`src/rtl/tmds_pkg.sv`:
```
// Purpose : shared TMDS control-token constants, aligner state enum and token decode.
// Latency : n/a (types, constants and a pure combinational function).
// Backpr. : n/a.
//
// The encoder side reuses TMDS_CTRL_* so both directions agree on token values.
package tmds_pkg;

    // Control tokens, bit 0 is the first bit on the wire.
    localparam logic [9:0] TMDS_CTRL_00 = 10'h354;
    localparam logic [9:0] TMDS_CTRL_01 = 10'h0AB;
    localparam logic [9:0] TMDS_CTRL_10 = 10'h154;
    localparam logic [9:0] TMDS_CTRL_11 = 10'h2AB;

    typedef enum logic [1:0] {
        SEARCH = 2'd0,
        CHECK  = 2'd1,
        LOCKED = 2'd2
    } align_state_t;

    typedef struct packed {
        logic       is_ctrl;
        logic [1:0] ctrl;
    } ctrl_dec_t;

    // Returns {is_ctrl, ctrl}; any non-token word decodes to all zeros.
    function automatic ctrl_dec_t tmds_ctrl_decode(input logic [9:0] word);
        ctrl_dec_t dec;
        dec = '0;
        case (word)
            TMDS_CTRL_00: dec = '{is_ctrl: 1'b1, ctrl: 2'b00};
            TMDS_CTRL_01: dec = '{is_ctrl: 1'b1, ctrl: 2'b01};
            TMDS_CTRL_10: dec = '{is_ctrl: 1'b1, ctrl: 2'b10};
            TMDS_CTRL_11: dec = '{is_ctrl: 1'b1, ctrl: 2'b11};
            default:      dec = '0;
        endcase
        return dec;
    endfunction

endpackage

```
`src/rtl/tmds_gearbox_5to10.sv`:
```
// Purpose : 5-bit beat to 10-bit symbol gearbox with selectable bit offset and token decode.
// Latency : symbol whose last beat is sampled at edge n is on word at edge n+1.
// Backpr. : none; free-running, one word every other cycle.
//
// Ports:
//   clk, rst        : 2x pixel clock, async active-high reset
//   din[4:0]        : deserialized beat, din[0] earliest bit
//   offset[3:0]     : window offset 0..9 from the aligner
//   word[9:0]       : aligned symbol, word[0] earliest bit
//   word_vld        : one-cycle strobe on alternate cycles
//   is_ctrl, ctrl   : token decode of word, qualified by word_vld
module tmds_gearbox_5to10 (
    input  logic       clk,
    input  logic       rst,
    input  logic [4:0] din,
    input  logic [3:0] offset,
    output logic [9:0] word,
    output logic       word_vld,
    output logic       is_ctrl,
    output logic [1:0] ctrl
);
    import tmds_pkg::*;

    logic [19:0] hist_q, hist_d;
    logic        phase_q, phase_d;
    logic [9:0]  word_q, word_d;
    logic        word_vld_q, word_vld_d;
    logic        is_ctrl_q, is_ctrl_d;
    logic [1:0]  ctrl_q, ctrl_d;

    logic [9:0]  window;
    ctrl_dec_t   dec;

    always_comb begin
        // Newest beat enters at the top, so hist_q[0] is the oldest bit held.
        hist_d  = {din, hist_q[19:5]};
        phase_d = ~phase_q;

        // offset is kept in 0..9 by the aligner, so the window never leaves hist_q.
        window = hist_q[5'd19 - {1'b0, offset} -: 10];
        dec    = tmds_ctrl_decode(window);

        word_d     = word_q;
        is_ctrl_d  = is_ctrl_q;
        ctrl_d     = ctrl_q;
        word_vld_d = 1'b0;
        if (!phase_q) begin
            word_d     = window;
            is_ctrl_d  = dec.is_ctrl;
            ctrl_d     = dec.ctrl;
            word_vld_d = 1'b1;
        end
    end

    always_ff @(posedge clk or posedge rst) begin
        if (rst) begin
            hist_q     <= '0;
            phase_q    <= 1'b0;
            word_q     <= '0;
            word_vld_q <= 1'b0;
            is_ctrl_q  <= 1'b0;
            ctrl_q     <= '0;
        end else begin
            hist_q     <= hist_d;
            phase_q    <= phase_d;
            word_q     <= word_d;
            word_vld_q <= word_vld_d;
            is_ctrl_q  <= is_ctrl_d;
            ctrl_q     <= ctrl_d;
        end
    end

    assign word     = word_q;
    assign word_vld = word_vld_q;
    assign is_ctrl  = is_ctrl_q;
    assign ctrl     = ctrl_q;

endmodule

```
`src/rtl/tmds_word_aligner.sv`:
```
// Purpose : TMDS receive word aligner; bit-slips until control tokens repeat, then reports lock.
// Latency : Word one edge after its last beat; Locked one cycle after the deciding word.
// Backpr. : none; downstream must accept every WordValid strobe and qualify on Locked.
//
// Ports:
//   Clk, Reset         : 2x pixel clock, async active-high reset
//   Din[4:0]           : deserialized beat, Din[0] earliest bit
//   Resync             : one-cycle request to drop alignment and slip by one bit
//   Word[9:0]          : aligned symbol (not gated by Locked)
//   WordValid          : strobe on alternate cycles
//   IsCtrl, Ctrl[1:0]  : control-token decode of Word
//   Locked             : alignment established
//   Offset[3:0]        : current slip offset 0..9
module tmds_word_aligner #(
    parameter int SEARCH_WORDS = 4096,
    parameter int RUN_LEN      = 8,
    parameter int LOSS_WORDS   = 65536
) (
    input  logic       Clk,
    input  logic       Reset,
    input  logic [4:0] Din,
    input  logic       Resync,
    output logic [9:0] Word,
    output logic       WordValid,
    output logic       IsCtrl,
    output logic [1:0] Ctrl,
    output logic       Locked,
    output logic [3:0] Offset
);
    import tmds_pkg::*;

    localparam int WC_W = (SEARCH_WORDS > 1) ? $clog2(SEARCH_WORDS) : 1;
    localparam int RC_W = (RUN_LEN > 1)      ? $clog2(RUN_LEN)      : 1;
    localparam int LC_W = (LOSS_WORDS > 1)   ? $clog2(LOSS_WORDS)   : 1;

    localparam logic [WC_W-1:0] WC_LAST = WC_W'(SEARCH_WORDS - 1);
    localparam logic [RC_W-1:0] RC_LAST = RC_W'(RUN_LEN - 1);
    localparam logic [LC_W-1:0] LC_LAST = LC_W'(LOSS_WORDS - 1);

    align_state_t    state_q, state_d;
    logic [3:0]      offset_q, offset_d;
    logic [WC_W-1:0] word_cnt_q, word_cnt_d;
    logic [RC_W-1:0] run_cnt_q, run_cnt_d;
    logic [LC_W-1:0] loss_cnt_q, loss_cnt_d;
    logic            locked_q, locked_d;

    logic [9:0]      word_w;
    logic            word_vld_w;
    logic            is_ctrl_w;
    logic [1:0]      ctrl_w;

    logic [3:0]      offset_inc;
    logic            word_cnt_last;
    logic [WC_W-1:0] word_cnt_sat;

    tmds_gearbox_5to10 u_gearbox (
        .clk      (Clk),
        .rst      (Reset),
        .din      (Din),
        .offset   (offset_q),
        .word     (word_w),
        .word_vld (word_vld_w),
        .is_ctrl  (is_ctrl_w),
        .ctrl     (ctrl_w)
    );

    always_comb begin
        // A 10-bit slip is the same alignment one word later, so wrap without
        // touching the gearbox phase.
        offset_inc    = (offset_q == 4'd9) ? 4'd0 : offset_q + 4'd1;
        word_cnt_last = (word_cnt_q == WC_LAST);
        // Search-window expiry only fires on non-token words; a token landing
        // on the last count holds the counter there instead of wrapping, so the
        // next non-token word slips.
        word_cnt_sat  = word_cnt_last ? word_cnt_q : word_cnt_q + WC_W'(1);

        state_d    = state_q;
        offset_d   = offset_q;
        word_cnt_d = word_cnt_q;
        run_cnt_d  = run_cnt_q;
        loss_cnt_d = loss_cnt_q;

        if (Resync) begin
            // Overrides whatever the current word would have done.
            state_d    = SEARCH;
            offset_d   = offset_inc;
            word_cnt_d = '0;
            run_cnt_d  = '0;
            loss_cnt_d = '0;
        end else if (word_vld_w) begin
            case (state_q)
                SEARCH: begin
                    if (is_ctrl_w) begin
                        state_d    = CHECK;
                        run_cnt_d  = RC_W'(1);
                        word_cnt_d = word_cnt_sat;
                    end else if (word_cnt_last) begin
                        offset_d   = offset_inc;
                        word_cnt_d = '0;
                    end else begin
                        word_cnt_d = word_cnt_q + WC_W'(1);
                    end
                end
                CHECK: begin
                    if (is_ctrl_w) begin
                        if (run_cnt_q == RC_LAST) begin
                            state_d    = LOCKED;
                            run_cnt_d  = '0;
                            word_cnt_d = '0;
                            loss_cnt_d = '0;
                        end else begin
                            run_cnt_d  = run_cnt_q + RC_W'(1);
                            word_cnt_d = word_cnt_sat;
                        end
                    end else begin
                        // Broken run: keep the offset unless the window expired.
                        state_d   = SEARCH;
                        run_cnt_d = '0;
                        if (word_cnt_last) begin
                            offset_d   = offset_inc;
                            word_cnt_d = '0;
                        end else begin
                            word_cnt_d = word_cnt_q + WC_W'(1);
                        end
                    end
                end
                LOCKED: begin
                    if (is_ctrl_w) begin
                        loss_cnt_d = '0;
                    end else if (loss_cnt_q == LC_LAST) begin
                        state_d    = SEARCH;
                        word_cnt_d = '0;
                        loss_cnt_d = '0;
                    end else begin
                        loss_cnt_d = loss_cnt_q + LC_W'(1);
                    end
                end
                default: begin
                    state_d    = SEARCH;
                    word_cnt_d = '0;
                    run_cnt_d  = '0;
                    loss_cnt_d = '0;
                end
            endcase
        end

        locked_d = (state_d == LOCKED);
    end

    always_ff @(posedge Clk or posedge Reset) begin
        if (Reset) begin
            state_q    <= SEARCH;
            offset_q   <= '0;
            word_cnt_q <= '0;
            run_cnt_q  <= '0;
            loss_cnt_q <= '0;
            locked_q   <= 1'b0;
        end else begin
            state_q    <= state_d;
            offset_q   <= offset_d;
            word_cnt_q <= word_cnt_d;
            run_cnt_q  <= run_cnt_d;
            loss_cnt_q <= loss_cnt_d;
            locked_q   <= locked_d;
        end
    end

    assign Word      = word_w;
    assign WordValid = word_vld_w;
    assign IsCtrl    = is_ctrl_w;
    assign Ctrl      = ctrl_w;
    assign Locked    = locked_q;
    assign Offset    = offset_q;

endmodule

```
`config.mk`:
```
export PLATFORM = asap7
export DESIGN_NAME = tmds_word_aligner
export DESIGN_NICKNAME = d
export VERILOG_FILES = /design/src/rtl/tmds_pkg.sv /design/src/rtl/tmds_gearbox_5to10.sv /design/src/rtl/tmds_word_aligner.sv
export SDC_FILE = /design/constraint.sdc
export NUM_CORES = 1
export LEC_CHECK = 0
export BUFFER_PORTS_ARGS = -buffer_cell BUFx2_ASAP7_75t_R
export CORE_MARGIN = 1
export CORE_UTILIZATION = 40
export CORNER = TC
export CTS_BUF_LIST = BUFx4_ASAP7_75t_R
export DETAILED_ROUTE_END_ITERATION = 6
export PLACE_DENSITY = 0.61
export SLEW_MARGIN = 15
export SYNTH_ARGS = -nofsm -noshare
export SYNTH_HDL_FRONTEND = slang
export SYNTH_SLANG_ARGS = --single-unit
```
`constraint.sdc`:
```
# times in ps, capacitances in fF
create_clock -name Clk -period 510 [get_ports Clk]
set_input_delay 25.5 -clock Clk [delete_from_list [all_inputs] [get_ports Clk]]
set_output_delay 25.5 -clock Clk [all_outputs]
set_load 0.5 [all_outputs]
```
==> impl_metrics.yaml <==
global_route:
  grt_max_degree: 61
  grt_usage_pct: 7.46
  grt_pass1_wl_mm: 1.90
  overflow: 0
  first_global_vias: 3872
timing:
  rsz0062_at_grt: "no"
  fin_crit_sh_pct: 84.3
  finalSetupViolations: 0
  setup_tns_ps: 0
  fin_ws_ps: 80.3
  final_max_slew_viol_count: 0
  fmax_ghz: 2.33
  tightest_slew_ps: 199
  relSlewSlack_pct: 37.8
  finalHoldViolCount: 0
  fin_skew_ps: 4.23
  period_minus_slack_ps: 430
  holdWs_ps: 5.06
placement:
  place_ws_ps: 87.8
  place_area_um2: 66.0
  io_buffer_count: 26
  gp_congestion: 0.552
  dp.cells: 585
  dp_hpwl_um: 820
power:
  powerDensity_mw_per_mm2: 8520
  ir_worst_vdd_v: 0.00250
  p_leak_nw: 44.8
  power_mw: 0.584
yosys:
  ys_types: 36
  ys_seq_area_share_pct: 45.7
  synth_area_per_cell_um2: 0.144
  synth_xor_area_share_pct: 2.15
  async_reset_ff_share_pct: 100
  syn_area_um2: 59.8
  synth_comb_area_leader: "compound AO/OA/AOI/OAI gates"
  ys_warn_count: 1
  yosys.area_share.adder_pct: 0
  ys_seq_elements: 72
  ys.flop_type: "DFFASRHQNx1"
  synth_compound_area_share_pct: 23.4
  synth-simple-area-share_pct: 21.8
  syn_inst: 416
cells_and_area:
  synthToLayoutAreaGrowth_pct: 14.7
  final_cell_area_um2: 68.6
  drive_gt1_share_pct: 34.0
  final_cell_mix: "DFFASRHQNx1, TIEHIx1, INVx1"
  antenna_cells: 0
  utilization_pct: 47.5
  fin_nets: 534
  fin_cells: 618
  nFillCells: 779
drt:
  wirelength_mm: 1.16
  num_vias: 4226
  drtIter0Drc: 123
  post_drt_wl_per_cell_um: 1.87
  vias_per_cell: 6.84
  drt-pass1-iter-count: 4
  final_antenna_net_count: 0
  drc_errors: 0
setup_path:
  rrSetupSlack_ps: 80
  cp-start-kind: "register"
  r2r_cells: 8
  critPathKind: "reg -> reg"
  worst_setup_path_end_kind: "register"
  r2r-end: "u_gearbox.ctrl[1]$_DFFE_PP0N_"
  r2r-start: "Offset[0]$_DFFE_PP0P_"
  critPathRequiredTime_ps: 556
  worstPathArrival_ps: 476
  crit_fanout: 21
run_status:
  outcome: "finished clean"
floorplanning:
  die_area_um2: 202
  start_util_pct: 41.4
  ios: 27
  core_area_um2: 144
  rows: 44
  die_w_um: 14.2
  die_h_um: 14.2
clock_network:
  clockBufferDepth: 2
  ctsResizeCount: 0
  cts_tree: "done"
  cts.sink_count: 72
  h-tree-depth: 3
  cts_made_buffers: 9
  clock-root-buffer: "BUFx4"
  clk_pin_slew_ps: 25
  clkLatencyLatePin_ps: 64
worst_hold_path:
  hold_path_class: "in -> async"
job:
  maxCapViolCount: 0
registers in the layout (all words and copies together) (netlist names):
signal / flops
loss_cnt_q: 16
Locked: 1
u_gearbox.ctrl: 2
u_gearbox.is_ctrl: 1
run_cnt_q: 3
Offset: 4
state_q: 2
u_gearbox.phase_q: 1
u_gearbox.word: 10
word_cnt_q: 12
u_gearbox.hist_q: 20
critical path, stage by stage (launching register included):
cell	delay (ps)
DFFASRHQNx1	62
INVx1	56
OA211x2	71
OA33x2	43
OA221x2	31
OR5x1	48
OR5x1	58
NOR3x1	16
AO221x2	25
Yosys cell counts, types with 4 or more instances:
library cell	instances	area share (%)
XOR2x2	4	1.1
AOI21x1	7	1.4
AND2x2	18	2.6
OA33x2	7	1.7
NOR2x1	7	1.0
XNOR2x2	4	1.1
OR4x1	9	1.5
OA21x2	21	3.6
OR3x1	30	4.4
DFFASRHQNx1	72	46
AND3x1	18	2.6
OAI21x1	15	2.9
NAND2x1	37	5.4
OR2x2	14	2.0
INVx1	50	3.7
OA211x2	39	7.6
BUFx3	5	0.73
BUFx2	13	1.6
AO21x1	16	2.3
metal layers:
layer	up-vias	wire, um	share of wire [%]	track usage, %
M4	23	94	8.1	1.98
M6	0	0	0	0
M7	-	0	0	0
M1	1605	-	-	-
M2	2386	461	40	17.2
M5	0	24	2.1	2.45
M3	212	575	50	14.8
logic make-up (layout without fill, tap and decap cells):
kind of cell    Yosys count  in the layout
other cells               1             72
simple gates            143            143
buf+inv                  73            116
xor+xnor                  8              8
flops                    72             72
compound gates          119            119
how the worst max path moves through the flow:
stage / startpoint / endpoint / cells after the start
finish: Offset[0]$_DFFE_PP0P_ / u_gearbox.ctrl[1]$_DFFE_PP0N_ / 8
detailed placement: Offset[0]$_DFFE_PP0P_ / u_gearbox.ctrl[1]$_DFFE_PP0N_ / 8
CTS: Offset[0]$_DFFE_PP0P_ / u_gearbox.ctrl[1]$_DFFE_PP0N_ / 8
global placement: Offset[0]$_DFFE_PP0P_ / u_gearbox.ctrl[1]$_DFFE_PP0N_ / 8
global route: Offset[0]$_DFFE_PP0P_ / u_gearbox.ctrl[1]$_DFFE_PP0N_ / 8
floorplan: Offset[0]$_DFFE_PP0P_ / u_gearbox.ctrl[1]$_DFFE_PP0N_ / 9
power breakdown:
| part | switching, mW | total, mW | internal [mW] |
|---|---|---|---|
| clock | 0.0589 | 0.0939 | 0.0350 |
| combinational | 0.166 | 0.321 | 0.155 |
| sequential | 0.0196 | 0.169 | 0.149 |
cell type report:
class,instances,area [um^2],share of cell area [%]
multi-input combinational,270,28.3,41.2
tie,72,3.15,4.59
sequential,72,27.3,39.8
inverter,53,2.38,3.47
timing repair buffer,48,3.62,5.27
clock inverter,6,0.365,0.532
tap,88,2.57,3.74
clock buffer,9,0.919,1.34
repair_timing:
| action | CTS | global route |
|---|---|---|
| hold buffers | 18 | 0 |
| endpoints found under the hold margin | 9 | 0 |
| setup buffers | 0 | 0 |
Note: power is estimated with default switching activity, not from simulation.
